===== config.mk =====
export PLATFORM = ihp-sg13g2
export DESIGN_NAME = dm_arbiter_flat
export DESIGN_NICKNAME = d
export VERILOG_FILES = /design/src/rtl/dm_arbiter_if.sv /design/src/rtl/dm_arbiter.sv /design/src/flat_wrapper.sv
export SDC_FILE = /design/constraint.sdc
export NUM_CORES = 1
export LEC_CHECK = 0
export ABC_CLOCK_PERIOD_IN_PS = 3000
export BUFFER_PORTS_ARGS = -buffer_cell sg13g2_buf_4
export CAP_MARGIN = 20
export CORE_ASPECT_RATIO = 0.7
export CORE_UTILIZATION = 48
export CTS_CLUSTER_DIAMETER = 50
export DETAILED_ROUTE_END_ITERATION = 8
export PLACE_DENSITY_LB_ADDON = 0.15
export SLEW_MARGIN = 30
export SYNTH_ARGS = -nofsm -noshare
export SYNTH_HDL_FRONTEND = slang
export SYNTH_SLANG_ARGS = --single-unit
export TNS_END_PERCENT = 1

===== constraint.sdc =====
create_clock -name clk -period 3 [get_ports clk]
set_input_delay 0.3 -clock clk [delete_from_list [all_inputs] [get_ports clk]]
set_output_delay 0.3 -clock clk [all_outputs]
set_load 0.1 [all_outputs]

===== src/rtl/dm_arbiter_if.sv =====
// Bundle shared between the two data-memory requesters, the arbiter and the memory.
// slave  : arbiter side (takes requests, drives the memory bus)
// master : environment side (requesters + memory)
interface dm_arbiter_if #(
    parameter int ADDR_W = 10,
    parameter int DATA_W = 32
);
    // port 0 : CPU load/store path
    logic              req0;
    logic              we0;
    logic [ADDR_W-1:0] addr0;
    logic [DATA_W-1:0] wdata0;
    logic              ack0;
    logic [DATA_W-1:0] rdata0;
    // port 1 : loader/debug path
    logic              req1;
    logic              we1;
    logic [ADDR_W-1:0] addr1;
    logic [DATA_W-1:0] wdata1;
    logic              ack1;
    logic [DATA_W-1:0] rdata1;
    // single-port synchronous memory
    logic              mem_en;
    logic              mem_we;
    logic [ADDR_W-1:0] mem_addr;
    logic [DATA_W-1:0] mem_wdata;
    logic [DATA_W-1:0] mem_rdata;
    // status
    logic              busy;
    logic [1:0]        watch_stat;

    modport slave (
        input  req0, we0, addr0, wdata0,
        input  req1, we1, addr1, wdata1,
        input  mem_rdata,
        output ack0, rdata0, ack1, rdata1,
        output mem_en, mem_we, mem_addr, mem_wdata,
        output busy, watch_stat
    );

    modport master (
        output req0, we0, addr0, wdata0,
        output req1, we1, addr1, wdata1,
        output mem_rdata,
        input  ack0, rdata0, ack1, rdata1,
        input  mem_en, mem_we, mem_addr, mem_wdata,
        input  busy, watch_stat
    );
endinterface


===== src/rtl/dm_arbiter.sv =====
// Two-port round-robin arbiter in front of a single-port synchronous data memory.
// Each access walks IDLE -> ISSUE -> RESP; the ack pulse lands in the following IDLE
// cycle, which may already grant the other port.
module dm_arbiter #(
    parameter int ADDR_W = 10,
    parameter int DATA_W = 32
) (
    input  logic        clk,
    input  logic        rst,
    dm_arbiter_if.slave bus
);

    typedef enum logic [1:0] {
        S_IDLE    = 2'b00,
        S_ISSUE   = 2'b01,
        S_RESP    = 2'b10,
        S_ILLEGAL = 2'b11
    } state_t;

    state_t            r_state;
    state_t            w_state_next;

    logic              r_mem_en;
    logic              r_mem_we;
    logic [ADDR_W-1:0] r_mem_addr;
    logic [DATA_W-1:0] r_mem_wdata;
    logic              r_owner;
    logic              r_last_owner;
    logic              r_is_read;
    logic [1:0]        r_ack;
    logic [DATA_W-1:0] r_rdata0;
    logic [DATA_W-1:0] r_rdata1;

    logic              w_mem_en_next;
    logic              w_mem_we_next;
    logic [ADDR_W-1:0] w_mem_addr_next;
    logic [DATA_W-1:0] w_mem_wdata_next;
    logic              w_owner_next;
    logic              w_last_owner_next;
    logic              w_is_read_next;
    logic [1:0]        w_ack_next;
    logic [DATA_W-1:0] w_rdata0_next;
    logic [DATA_W-1:0] w_rdata1_next;

    logic [1:0]        w_elig;
    logic              w_grant1;

    // A port still holding req during its own ack cycle is not eligible again.
    assign w_elig = {bus.req1 & ~r_ack[1], bus.req0 & ~r_ack[0]};

    // Port 1 wins when it is alone, or on a tie when port 0 owned the last access.
    assign w_grant1 = w_elig[1] & (~w_elig[0] | ~r_last_owner);

    // Next-state and next-register values; defaults hold everything and drop enables/acks.
    always_comb begin
        w_state_next      = r_state;
        w_mem_en_next     = 1'b0;
        w_mem_we_next     = 1'b0;
        w_mem_addr_next   = r_mem_addr;
        w_mem_wdata_next  = r_mem_wdata;
        w_owner_next      = r_owner;
        w_last_owner_next = r_last_owner;
        w_is_read_next    = r_is_read;
        w_ack_next        = 2'b00;
        w_rdata0_next     = r_rdata0;
        w_rdata1_next     = r_rdata1;
        case (r_state)
            S_IDLE: begin
                if (|w_elig) begin
                    w_state_next      = S_ISSUE;
                    w_mem_en_next     = 1'b1;
                    w_owner_next      = w_grant1;
                    w_last_owner_next = w_grant1;
                    if (w_grant1) begin
                        w_mem_we_next    = bus.we1;
                        w_mem_addr_next  = bus.addr1;
                        w_mem_wdata_next = bus.wdata1;
                        w_is_read_next   = ~bus.we1;
                    end else begin
                        w_mem_we_next    = bus.we0;
                        w_mem_addr_next  = bus.addr0;
                        w_mem_wdata_next = bus.wdata0;
                        w_is_read_next   = ~bus.we0;
                    end
                end
            end
            S_ISSUE: begin
                // memory samples the access at the edge leaving this state
                w_state_next = S_RESP;
            end
            S_RESP: begin
                if (r_is_read) begin
                    if (r_owner) begin
                        w_rdata1_next = bus.mem_rdata;
                    end else begin
                        w_rdata0_next = bus.mem_rdata;
                    end
                end
                w_ack_next[r_owner] = 1'b1;
                w_state_next        = S_IDLE;
            end
            default: begin
                w_state_next = S_IDLE;
            end
        endcase
    end

    // State register; reset forces IDLE immediately.
    always_ff @(posedge clk or posedge rst) begin
        if (rst) begin
            r_state <= S_IDLE;
        end else begin
            r_state <= w_state_next;
        end
    end

    // Registered memory bus, ownership and requester outputs; reset kills any pending write.
    always_ff @(posedge clk or posedge rst) begin
        if (rst) begin
            r_mem_en     <= 1'b0;
            r_mem_we     <= 1'b0;
            r_mem_addr   <= '0;
            r_mem_wdata  <= '0;
            r_owner      <= 1'b0;
            r_last_owner <= 1'b1;
            r_is_read    <= 1'b0;
            r_ack        <= 2'b00;
            r_rdata0     <= '0;
            r_rdata1     <= '0;
        end else begin
            r_mem_en     <= w_mem_en_next;
            r_mem_we     <= w_mem_we_next;
            r_mem_addr   <= w_mem_addr_next;
            r_mem_wdata  <= w_mem_wdata_next;
            r_owner      <= w_owner_next;
            r_last_owner <= w_last_owner_next;
            r_is_read    <= w_is_read_next;
            r_ack        <= w_ack_next;
            r_rdata0     <= w_rdata0_next;
            r_rdata1     <= w_rdata1_next;
        end
    end

    assign bus.mem_en     = r_mem_en;
    assign bus.mem_we     = r_mem_we;
    assign bus.mem_addr   = r_mem_addr;
    assign bus.mem_wdata  = r_mem_wdata;
    assign bus.ack0       = r_ack[0];
    assign bus.ack1       = r_ack[1];
    assign bus.rdata0     = r_rdata0;
    assign bus.rdata1     = r_rdata1;
    assign bus.busy       = (r_state != S_IDLE);
    assign bus.watch_stat = r_state;

endmodule


===== src/flat_wrapper.sv =====
// flat-port wrapper written by rule: the top's interface ports become plain ports
module dm_arbiter_flat 
#(
    parameter int ADDR_W = 10,
    parameter int DATA_W = 32
)
  (clk, rst, bus_req0, bus_we0, bus_addr0, bus_wdata0, bus_req1, bus_we1, bus_addr1, bus_wdata1, bus_mem_rdata, bus_ack0, bus_rdata0, bus_ack1, bus_rdata1, bus_mem_en, bus_mem_we, bus_mem_addr, bus_mem_wdata, bus_busy, bus_watch_stat);
  dm_arbiter_if #(.ADDR_W(ADDR_W), .DATA_W(DATA_W)) bus_i ();
  input  logic clk;
  input  logic rst;
  input wire logic [$bits(bus_i.req0)-1:0] bus_req0;
  input wire logic [$bits(bus_i.we0)-1:0] bus_we0;
  input wire logic [$bits(bus_i.addr0)-1:0] bus_addr0;
  input wire logic [$bits(bus_i.wdata0)-1:0] bus_wdata0;
  input wire logic [$bits(bus_i.req1)-1:0] bus_req1;
  input wire logic [$bits(bus_i.we1)-1:0] bus_we1;
  input wire logic [$bits(bus_i.addr1)-1:0] bus_addr1;
  input wire logic [$bits(bus_i.wdata1)-1:0] bus_wdata1;
  input wire logic [$bits(bus_i.mem_rdata)-1:0] bus_mem_rdata;
  output wire logic [$bits(bus_i.ack0)-1:0] bus_ack0;
  output wire logic [$bits(bus_i.rdata0)-1:0] bus_rdata0;
  output wire logic [$bits(bus_i.ack1)-1:0] bus_ack1;
  output wire logic [$bits(bus_i.rdata1)-1:0] bus_rdata1;
  output wire logic [$bits(bus_i.mem_en)-1:0] bus_mem_en;
  output wire logic [$bits(bus_i.mem_we)-1:0] bus_mem_we;
  output wire logic [$bits(bus_i.mem_addr)-1:0] bus_mem_addr;
  output wire logic [$bits(bus_i.mem_wdata)-1:0] bus_mem_wdata;
  output wire logic [$bits(bus_i.busy)-1:0] bus_busy;
  output wire logic [$bits(bus_i.watch_stat)-1:0] bus_watch_stat;
  assign bus_i.req0 = bus_req0;
  assign bus_i.we0 = bus_we0;
  assign bus_i.addr0 = bus_addr0;
  assign bus_i.wdata0 = bus_wdata0;
  assign bus_i.req1 = bus_req1;
  assign bus_i.we1 = bus_we1;
  assign bus_i.addr1 = bus_addr1;
  assign bus_i.wdata1 = bus_wdata1;
  assign bus_i.mem_rdata = bus_mem_rdata;
  assign bus_ack0 = bus_i.ack0;
  assign bus_rdata0 = bus_i.rdata0;
  assign bus_ack1 = bus_i.ack1;
  assign bus_rdata1 = bus_i.rdata1;
  assign bus_mem_en = bus_i.mem_en;
  assign bus_mem_we = bus_i.mem_we;
  assign bus_mem_addr = bus_i.mem_addr;
  assign bus_mem_wdata = bus_i.mem_wdata;
  assign bus_busy = bus_i.busy;
  assign bus_watch_stat = bus_i.watch_stat;
  dm_arbiter #(.ADDR_W(ADDR_W), .DATA_W(DATA_W)) u_core (.clk(clk), .rst(rst), .bus(bus_i));
endmodule

Word-level counts from Yosys, hierarchy flattened --
Cells that the tools add are included. Widths: inputs -> output; s select.
Word-level totals: output and inout bits 113, flip-flop bits (word level) 115, input bits 122, word-level logic and storage cells 47
Cells by class: equal/unequal tests 3, reduce and logical (&&, ||, !) cells 7, bitwise operators 11, muxes and demuxes 13, $lt $le $gt $ge 2
Operators with widths (number):
- $mux 32 | 1
- $mux 10 | 1
- $mux 1 | 7
- $not 1->1 | 7
- $reduce_and 3->1 | 2
- $mux 2 | 2
- $pmux 2 s2 | 1
- $and 1x1->1 | 3
- $eq 2x1->1 const B | 1
- $eq 2x2->1 const B | 1
- $logic_not 2->1 | 1
- $lt 1x2->1 const B | 1
- $ne 2x1->1 const B | 1
- $reduce_and 2->1 | 1
- $reduce_bool 2->1 | 1
- $reduce_or 2->1 | 1
- $demux 1 s1 | 1
- $ge 1x1->1 const B | 1
- $logic_and 1x1->1 | 1
- $or 1x1->1 | 1

Longest topological paths before layout --
Gate-level depths: netlist of the first run.
word-level depth 8, depth in mapped cells 7

Worst setup path after synthesis of the first run --
No wires, ideal clock.
path type register to output, start reg u_core.r_state[1] (netlist: u_core.bus.watch_stat[1]), end out bus_busy, arrival time 1.152 ns, path slack 1.548 ns, path buffers 2, data required time 2.700 ns, cell stages (with the launch flop) 5, path through dfrbpq_1 > nor2_2 > buf_8 > buf_1 > inv_1
On the way: longest elaborated chain between the ends 1
RTL lines:
- start, declared | line dm_arbiter.sv:20 | state_t r_state;
- start signal, assigned | line dm_arbiter.sv:113 | r_state <= w_state_next;
- $reduce_bool 2->1 | line dm_arbiter.sv:152 | assign bus.busy = (r_state != S_IDLE);
- end, declared | line flat_wrapper.sv:28 | output wire logic [$bits(bus_i.busy)-1:0] bus_busy;
No other way between the ends.

Worst setup path after layout of the first run --
start reg u_core.r_state[1] (netlist: u_core.bus.watch_stat[1]), end reg u_core.r_rdata1[7] (netlist: u_core.bus.rdata1[7])
On the way: longest elaborated chain between the ends 2
RTL lines:
- $eq 2x2->1 | line dm_arbiter.sv:67 | case (r_state)
- $reduce_and 3->1 (no source line)
- end signal, assigned | line dm_arbiter.sv:140 | r_rdata1 <= w_rdata1_next;
- end, declared | line dm_arbiter.sv:32 | logic [DATA_W-1:0] r_rdata1;
No other way between the ends. A chain may end at the register's enable or synchronous reset.

==> results of run 1 <==
[power groups by stage]
stage	logic, µW	clock network (µW)	registers (µW)
finish	4480	2210	3430
floorplan	875	0	5790
global route	4650	2320	3480
CTS	4500	2220	3430
detailed placement	4470	0	3430
global placement	4430	0	3420
[cell families after synthesis]
| logic type | Yosys count | synth area share [%] |
|---|---|---|
| buf+inv | 33 | 4.68 |
| flops | 115 | 65.8 |
| simple gates | 99 | 9.85 |
| compound gates | 47 | 5.91 |
| mux | 65 | 13.8 |
[synthesized netlist by cell type, drive strengths merged (2+ instances only)]
library cell and n:
dfrbpq 115, mux2 65, nand2 44, a22oi 43, nand3 42, buf 27
inv 6, nor2b 5, and2 2, and3 2, nor2 2, o21ai 2
[routing by layer]
metal / vias to the layer above / global-route usage (%) / routed length, µm / part of all wire (%)
Metal1: 2009 / - / - / -
Metal2: 1985 / 27.3 / 12300 / 55
Metal3: 57 / 16.3 / 9710 / 44
Metal4: 0 / 0.111 / 289 / 1.3
Metal5: - / 0 / 0 / 0
[flip-flops by register name, summed over array words and instances (netlist names), 2 cells and up]
register and cells:
u_core.r_ack 2, u_core.bus.mem_wdata 32, u_core.bus.rdata1 32, u_core.bus.watch_stat 2, u_core.bus.rdata0 32, u_core.bus.mem_addr 10
[worst register-to-register path: stages, from the launching register on]
cell and delay, ns:
dfrbpq_1 0.21, nor2b_2 0.16, and3_1 0.24, buf_1 0.18, buf_1 0.21, buf_1 0.25, mux2_1 0.22
[per-stage QoR]
step           cell area, µm²  std cells  setup WS [ns]
2_1_floorplan            8570        359          0.520
3_3_place_gp            12000        618           1.51
3_5_place_dp            12000        618           1.43
4_1_cts                 13500        680           1.41
5_1_grt                 13500        680           1.31
6_report                13500        680           1.42
[final cells by class]
cell class | instances | area share, %
clock buffer | 49 | 11.1
clock inverter | 13 | 0.522
inverter | 6 | 0.241
multi-input combinational | 211 | 18.7
sequential | 115 | 41.6
timing repair buffer | 286 | 27.9
[worst paths after layout]
| check | depth (start not counted) | from | endpoint |
|---|---|---|---|
| setup / recovery | 6 | u_core.bus.watch_stat[1] | u_core.bus.rdata1[7] |
| hold / removal | 3 | bus_wdata1[31] | u_core.bus.mem_wdata[31] |
| setup reg to reg | 6 | u_core.bus.watch_stat[1] | u_core.bus.rdata1[7] |
| hold reg to reg | 1 | u_core.bus.watch_stat[1] | u_core.bus.watch_stat[1] |
| max in group asynchronous | 5 | rst | u_core.bus.mem_wdata[16] |
| min in group asynchronous | 2 | rst | u_core.r_last_owner |
==> impl_metrics.py, run 1 <==
metrics = {
    "placed_design": {
        "post-dp-hpwl_um": 17100,
        "port-buffer-count": 234,
        "gp_congestion": 0.584,
    },
    "drt": {
        "vias_per_cell": 5.96,
        "totalWireLength_um": 22300,
        "drtAntennaViolNets": 0,
        "wire_per_inst_um": 32.8,
        "drt_iter0_drc": 251,
        "drt_pass1_iterations": 4,
        "drcViolationCount": 0,
        "num_vias": 4051,
    },
    "timing": {
        "rsz0062_at_grt": "false",
        "skew_ns": 0.00939,
        "drv_slew": 0,
        "slew_headroom_pct": 85.7,
        "min_period_ns": 1.58,
        "setup_viol": 0,
        "fin_tns_setup_ns": 0,
        "timing.final.crit_share_pct": 52.8,
        "drv_fanout": 1,
        "tightest_slew_ns": 0.358,
        "hold_violations": 0,
        "hold_slack_ns": 0.100,
        "fmax_mhz": 631,
    },
    "die": {
        "die_h_um": 147,
        "core_area_um2": 17500,
        "row_count": 29,
        "tapCellCount": 0,
        "die_w_um": 195,
        "num_io_pins": 235,
        "die_area_um2": 28600,
        "initial_core_util_pct": 49.0,
    },
    "clock_tree": {
        "clock_sinks": 115,
        "cts_setup_buffers": 0,
        "cts_hold_buf": 0,
        "tritoncts": "done",
        "worstSkewPairLatency_ns": 0.36,
        "cts.path.max_buffers": 3,
        "cts_resized": 0,
        "cts_made_buffers": 49,
        "htree_levels": 5,
        "cts_root_buf": "buf_8",
        "clk_pin_slew_ns": 0.02,
    },
    "outcome": {
        "violations": "fanout limit",
        "outcome": "finished, violations left",
    },
    "power_and_ir_drop": {
        "comb_power_share_pct": 44.2,
        "swShare_pct": 40.9,
        "p_seq_share_pct": 33.9,
        "switching_power_uw": 4140,
        "power_uw": 10100,
        "ir_drop_v": 0.00862,
        "pwr-share-clk_pct": 21.9,
        "intPower_uw": 5980,
        "powerDensity_nw_per_um2": 747,
        "p_leak_uw": 0.396,
    },
    "setup_path": {
        "cp-start-kind": "flip-flop",
        "path_buf_inv": 3,
        "cpLargestDelayFamily": "buffers and inverters",
        "crit_type": "flip-flop to flip-flop",
        "cpPeakStageDelay_ns": 0.25,
        "critical_path.cell_chain": "nor2b_2 > and3_1 > buf_1 > buf_1 > buf_1 > mux2_1",
        "critical-path-slowest-cell": "buf_1",
        "worst-path-max-fanout": 8,
        "worstPathArrival_ns": 1.82,
        "r2r_slack_ns": 1.42,
        "end_kind": "flip-flop",
        "crit_top_cell": "buf_1",
        "cp_data_required_time_ns": 3.24,
    },
    "finish": {
        "layout_common_cells": "buf_4, dfrbpq_1, mux2_1",
        "drive_gt1_share_pct": 42.5,
        "syn_to_final_growth_pct": 58.2,
        "layout_commonest_cell": "buf_4",
        "final_core_util_pct": 77.6,
        "multi_input_area_um2": 2530,
        "nNetsFinal": 791,
        "seq_area_um2": 5630,
        "antenna_cells": 0,
        "nFillCells": 664,
    },
    "logic_synthesis": {
        "avgSynthCellArea_um2": 23.9,
        "synth.area.top_cells": "dfrbpq_1, mux2_1, a22oi_1, nand3_1, nand2_1",
        "synthCells": 359,
        "synth_nets": 481,
        "synth_seq_area_share_pct": 65.8,
        "ys.warnings.count": 1,
        "synthDistinctLibCells": 21,
        "synth_area_um2": 8570,
        "netlist.area_leader.share_pct": 65.8,
        "yosysTopAreaCell": "dfrbpq_1",
        "ys.flop_type": "dfrbpq_1",
        "synth_seq_cells": 115,
    },
    "global_routing": {
        "grt_max_degree": 17,
        "overflow": 0,
        "grt_pass1_wl_um": 34200,
        "antenna_found_initial": 0,
        "grt_pass1_vias": 4449,
        "grt.total_usage_pct": 10.6,
    },
    "job": {
        "drv_cap": 0,
    },
    "hold_path": {
        "hold_class": "primary input to flip-flop",
    },
}
No activity file was read; power rests on OpenSTA's default activity.
==> run 2, diff against run 1 <==
- ABC_CLOCK_PERIOD_IN_PS: 3000 -> 1460
- clock period: 3 -> 1.46 ns (I/O delays scaled with it)
==> run 2 against run 1 <==
Net effect: the run still ends with fanout limit unresolved; sequential share of layout area decreased by 5.5 points; design area rose by 15%; total power grew 120%; critical path depth grew 1; largest cell class is now non-clock buffers; core utilization is 12 points higher; sequential power up 110%; non-clock buffer count grew 128; first-iteration DRC count grew 71%; clock skew rose by 0.0055 ns; critical endpoint is now u_core.bus.mem_addr[8]; clock-buffer cell count unchanged; setup slack worse by 1.4 ns.
==> impl_metrics.py, run 2 (synthesis results as in run 1) <==
metrics = {
    "outcome": {
        "outcome": "finished, violations left",
        "violations": "fanout limit",
    },
    "setup_path": {
        "cp-start-kind": "flip-flop",
        "end_kind": "flip-flop",
        "critical_path.cell_chain": "nor2_2 > o21ai_1 > buf_4 > buf_4 > a22oi_1 > nand2_1 > dlygate4sd3_1",
        "crit_top_cell": "buf_4",
        "cpPeakStageDelay_ns": 0.41,
        "critical-path-slowest-cell": "dlygate4sd3_1",
        "worstPathArrival_ns": 1.69,
        "worst-path-max-fanout": 8,
        "cp_data_required_time_ns": 1.71,
        "crit_type": "flip-flop to flip-flop",
    },
    "job": {
        "drv_cap": 0,
    },
    "placed_design": {
        "post-dp-hpwl_um": 17100,
        "gp_congestion": 0.584,
        "place_inst": 626,
        "port-buffer-count": 234,
        "post_dp_cell_area_um2": 12100,
    },
    "power_and_ir_drop": {
        "switching_power_uw": 9080,
        "ir_drop_v": 0.0116,
        "pwr-share-clk_pct": 21.3,
        "swShare_pct": 41.5,
        "intPower_uw": 12800,
        "powerDensity_nw_per_um2": 1400,
        "p_seq_share_pct": 32.8,
        "p_leak_uw": 0.336,
        "comb_power_share_pct": 45.9,
    },
    "timing": {
        "fmax_mhz": 695,
        "tightest_slew_ns": 0.267,
        "timing.final.crit_share_pct": 98.6,
        "setup_viol": 0,
        "drv_fanout": 1,
        "drv_slew": 0,
        "skew_ns": 0.0149,
        "hold_violations": 0,
        "min_period_ns": 1.44,
        "slew_headroom_pct": 89.4,
    },
    "die": {
        "die_area_um2": 28600,
        "num_io_pins": 235,
        "core_area_um2": 17500,
        "row_count": 29,
        "die_w_um": 195,
        "die_h_um": 147,
        "initial_core_util_pct": 49.0,
        "tapCellCount": 0,
    },
    "global_routing": {
        "grt.total_usage_pct": 13.7,
        "antenna_found_initial": 0,
        "overflow": 0,
        "grt_max_degree": 17,
        "grt_pass1_vias": 5060,
        "grt_pass1_wl_um": 43200,
    },
    "finish": {
        "antenna_cells": 0,
        "nNetsFinal": 919,
        "finalInstanceArea_um2": 15600,
        "drive_gt1_share_pct": 39.1,
        "layout_common_cells": "buf_4, dfrbpq_1, dlygate4sd3_1",
        "final_core_util_pct": 89.4,
        "instances_no_fill": 808,
        "nFillCells": 397,
        "syn_to_final_growth_pct": 82.3,
        "layout_commonest_cell": "buf_4",
    },
    "clock_tree": {
        "tritoncts": "done",
        "cts.path.max_buffers": 3,
        "clock_sinks": 115,
        "worstSkewPairLatency_ns": 0.37,
        "htree_levels": 5,
        "clk_pin_slew_ns": 0.03,
        "cts_root_buf": "buf_8",
        "cts_made_buffers": 49,
    },
    "drt": {
        "totalWireLength_um": 29800,
        "drtAntennaViolNets": 0,
        "num_vias": 4906,
        "drcViolationCount": 0,
        "drt_iter0_drc": 429,
        "vias_per_cell": 6.07,
        "drt_pass1_iterations": 4,
        "wire_per_inst_um": 36.9,
    },
    "hold_path": {
        "hold_class": "primary input to flip-flop",
    },
}
==> run 2: changes by cell type in the layout (fill, tap and decap cells not counted) <==
cell / previous run / this run
and3_1: 2 / 1
and3_2: 0 / 1
buf_1: 51 / 45
buf_2: 1 / 15
buf_4: 234 / 239
buf_8: 33 / 37
dfrbpq_1: 115 / 113
dfrbpq_2: 0 / 2
dlygate4sd3_1: 0 / 111
inv_1: 19 / 18
inv_2: 0 / 1
==> run 2: what timing repair did <==
action	CTS	global route
resized for setup	0	14
endpoints found under the hold margin	106	0
setup buffers	0	9
hold buffers	112	0
setup endpoints to repair	0	14
==> run 2: final timing paths <==
kind | depth (start not counted) | to | from | slack, ns
max in group asynchronous | 5 | u_core.bus.mem_addr[4] | rst | 0.78
min reg2reg | 1 | u_core.bus.watch_stat[1] | u_core.bus.watch_stat[1] | 0.28
min | 3 | u_core.bus.mem_addr[4] | bus_addr0[4] | 0.02
min in group asynchronous | 3 | u_core.bus.watch_stat[1] | rst | 0.18
max reg2reg | 7 | u_core.bus.mem_addr[8] | u_core.bus.watch_stat[1] | 0.02
max | 7 | u_core.bus.mem_addr[8] | u_core.bus.watch_stat[1] | 0.02
==> run 2: power groups by stage <==
stage	logic (µW)	registers [µW]	clock network [µW]
finish	10100	7170	4660
global route	10400	7260	4850
CTS	9730	7070	4580
detailed placement	9260	7070	0
global placement	9180	7040	0
floorplan	1800	11900	0
==> run 2: final cells by class <==
| type | instances | area (µm²) | area share, % |
|---|---|---|---|
| Clock buffer | 49 | 1500 | 9.63 |
| Clock inverter | 13 | 70.8 | 0.453 |
| Inverter | 6 | 34.5 | 0.221 |
| Multi-Input combinational cell | 211 | 2530 | 16.2 |
| Sequential cell | 115 | 5640 | 36.1 |
| Timing Repair Buffer | 414 | 5840 | 37.4 |
==> run 2: layer usage <==
metal   wire (µm)  share of wire, %  global-route usage, %  vias to the layer above
Metal5         51              0.17                 0.0845                        -
Metal4       1740               5.8                   1.17                        4
Metal3      11300                38                   18.3                      208
Metal2      16700                56                   38.0                     2417
Metal1          -                 -                      -                     2277
==> run 2: metrics by stage <==
step | total power (µW) | hold WS (ns) | setup TNS [ns] | worst slack (ns)
2_1_floorplan | 13700 | 0.243 | 0 | 0.0982
3_3_place_gp | 16200 | 0.277 | 0 | 0.281
3_5_place_dp | 16300 | 0.301 | 0 | 0.204
4_1_cts | 21400 | 0.00351 | 0 | 0.0479
5_1_grt | 22500 | 0.00597 | -0.0502 | -0.0275
6_report | 21900 | 0.0232 | 0 | 0.0203
==> run 2: critical path, delay by kind of cell, from the launching register on <==
| family | cells | cell delay, ns |
|---|---|---|
| compound gates | 2 | 0.22 |
| buf+inv | 3 | 0.63 |
| flops | 1 | 0.20 |
| simple gates | 2 | 0.26 |
==> run 3, diff against run 2 <==
- PLACE_DENSITY: default -> 0.86
- PLACE_DENSITY_LB_ADDON: 0.15 -> default
==> run 3 against run 2 <==
Net effect: the flow still finishes with violations (fanout limit); clock power shrank 0.9%; hold slack lost 0.012 ns; sequential share of layout area increased by 0.37 points; setup slack improved by 0.011 ns; register-to-register slack improved by 0.02 ns; clock skew shrank 0.0063 ns.
==> impl_metrics.py, run 3 (synthesis results as in run 1) <==
metrics = {
    "drt": {
        "wire_per_inst_um": 36.5,
        "drtAntennaViolNets": 0,
        "totalWireLength_um": 29000,
        "drcViolationCount": 0,
        "num_vias": 4857,
        "drt_iter0_drc": 410,
        "drt_pass1_iterations": 5,
        "vias_per_cell": 6.12,
    },
    "power_and_ir_drop": {
        "ir_drop_v": 0.0146,
        "powerDensity_nw_per_um2": 1400,
        "p_leak_uw": 0.344,
    },
    "setup_path": {
        "worst-path-max-fanout": 8,
        "end_kind": "output pin",
        "crit_type": "flip-flop to output pin",
        "cp-start-kind": "flip-flop",
        "worstPathArrival_ns": 1.28,
        "cp_data_required_time_ns": 1.31,
    },
    "global_routing": {
        "use_metal2_pct": 36.9,
        "grt.total_usage_pct": 13.5,
        "grt_pass1_wl_um": 42900,
        "overflow": 0,
        "grt.busiest_layer": "Metal2",
        "gr-usage-metal3_pct": 18.6,
        "antenna_found_initial": 0,
        "grt_util_metal4_pct": 1.09,
        "grt_pass1_vias": 5070,
        "grt_max_degree": 17,
    },
    "placed_design": {
        "pre_cts_slack_ns": 0.236,
        "gp_congestion": 0.587,
        "port-buffer-count": 234,
        "post-dp-hpwl_um": 17800,
        "post_dp_cell_area_um2": 12100,
    },
    "hold_path": {
        "hold_class": "primary input to flip-flop",
    },
    "clock_tree": {
        "cts.path.max_buffers": 3,
        "cts_root_buf": "buf_8",
        "clk_pin_slew_ns": 0.02,
        "htree_levels": 5,
        "clock_sinks": 115,
        "worstSkewPairLatency_ns": 0.37,
        "tritoncts": "done",
        "cts_made_buffers": 49,
    },
    "finish": {
        "finalInstanceArea_um2": 15400,
        "drive_gt1_share_pct": 39.5,
        "layout_commonest_cell": "buf_4",
        "syn_to_final_growth_pct": 80.3,
        "antenna_cells": 0,
        "nNetsFinal": 905,
        "final_core_util_pct": 88.4,
        "nFillCells": 413,
        "layout_common_cells": "buf_4, dfrbpq_1, dlygate4sd3_1",
    },
    "timing": {
        "setup_viol": 0,
        "fmax_mhz": 700,
        "tightest_slew_ns": 0.263,
        "drv_fanout": 1,
        "timing.final.crit_share_pct": 97.9,
        "slew_headroom_pct": 89.5,
        "min_period_ns": 1.43,
        "rsz0062_at_grt": "true",
        "setup_slack_ns": 0.0308,
        "hold_violations": 0,
        "drv_slew": 0,
        "skew_ns": 0.00861,
    },
    "die": {
        "core_area_um2": 17500,
        "die_area_um2": 28600,
        "row_count": 29,
        "die_w_um": 195,
        "die_h_um": 147,
        "num_io_pins": 235,
        "tapCellCount": 0,
        "initial_core_util_pct": 49.0,
    },
    "job": {
        "drv_cap": 0,
    },
    "outcome": {
        "outcome": "finished, violations left",
        "violations": "fanout limit",
    },
}
run 3: cell count changes in the layout (fill, tap and decap cells not counted):
cell           previous run  this run
dfrbpq_2                  2         0
a21oi_1                   1         0
buf_1                    45        38
dfrbpq_1                113       115
a21oi_2                   0         1
buf_8                    37        36
dlygate4sd3_1           111       105
run 3: path summary, 6_finish.rpt:
check,end,start,slack [ns],cells past startpoint
min in group asynchronous,u_core.bus.rdata0[4],rst,0.05,2
worst max register to register,u_core.bus.mem_wdata[5],u_core.bus.watch_stat[0],0.04,6
max in group asynchronous,u_core.bus.rdata0[13],rst,0.91,4
worst min register to register,u_core.bus.watch_stat[1],u_core.bus.watch_stat[1],0.30,1
worst min-delay path,u_core.bus.mem_wdata[30],bus_wdata0[30],0.01,3
worst max-delay path,bus_busy,u_core.bus.watch_stat[0],0.03,5
run 3: per-layer routing:
layer	wire (µm)	up-vias
Metal4	1720	2
Metal2	15800	2393
Metal1	-	2244
Metal3	11400	218
Metal5	9	-
run 3: what timing repair did:
item | CTS | global route
pin swaps | 0 | 1
gates resized for setup | 1 | 10
hold buffers | 104 | 1
setup buffers | 0 | 2
hold endpoints to repair | 106 | 1
setup endpoints to repair | 1 | 6
run 3: critical path, cell delays in order (launching register included):
cell and delay (ns):
dfrbpq_1 0.21, nor2_2 0.15, buf_2 0.18, buf_2 0.16, inv_1 0.07, buf_4 0.15
run 3: where the power goes:
part	total, µW	switching [µW]	internal (µW)
sequential	7160	730	6430
clock	4620	1350	3270
combinational	9850	6890	2960
total	21600	8980	12700
run 3: per-stage QoR:
stage               std cells  hold WS (ns)  total power [µW]  setup TNS [ns]
floorplan                 359         0.243             13700               0
global placement          625         0.279             16200               0
detailed placement        625         0.295             16400               0
CTS                       791      0.000389             21300               0
global route              794       0.00429             22200          -0.105
finish                    794        0.0111             21600               0
run 3: area by class of cell:
| class | count | area, µm² | share of cell area [%] |
|---|---|---|---|
| multi-input cells | 211 | 2540 | 16.4 |
| clock inverters | 13 | 70.8 | 0.458 |
| inverters | 6 | 34.5 | 0.223 |
| repair buffers | 400 | 5670 | 36.7 |
| flip-flops and latches | 115 | 5630 | 36.5 |
| clock buffers | 49 | 1500 | 9.74 |
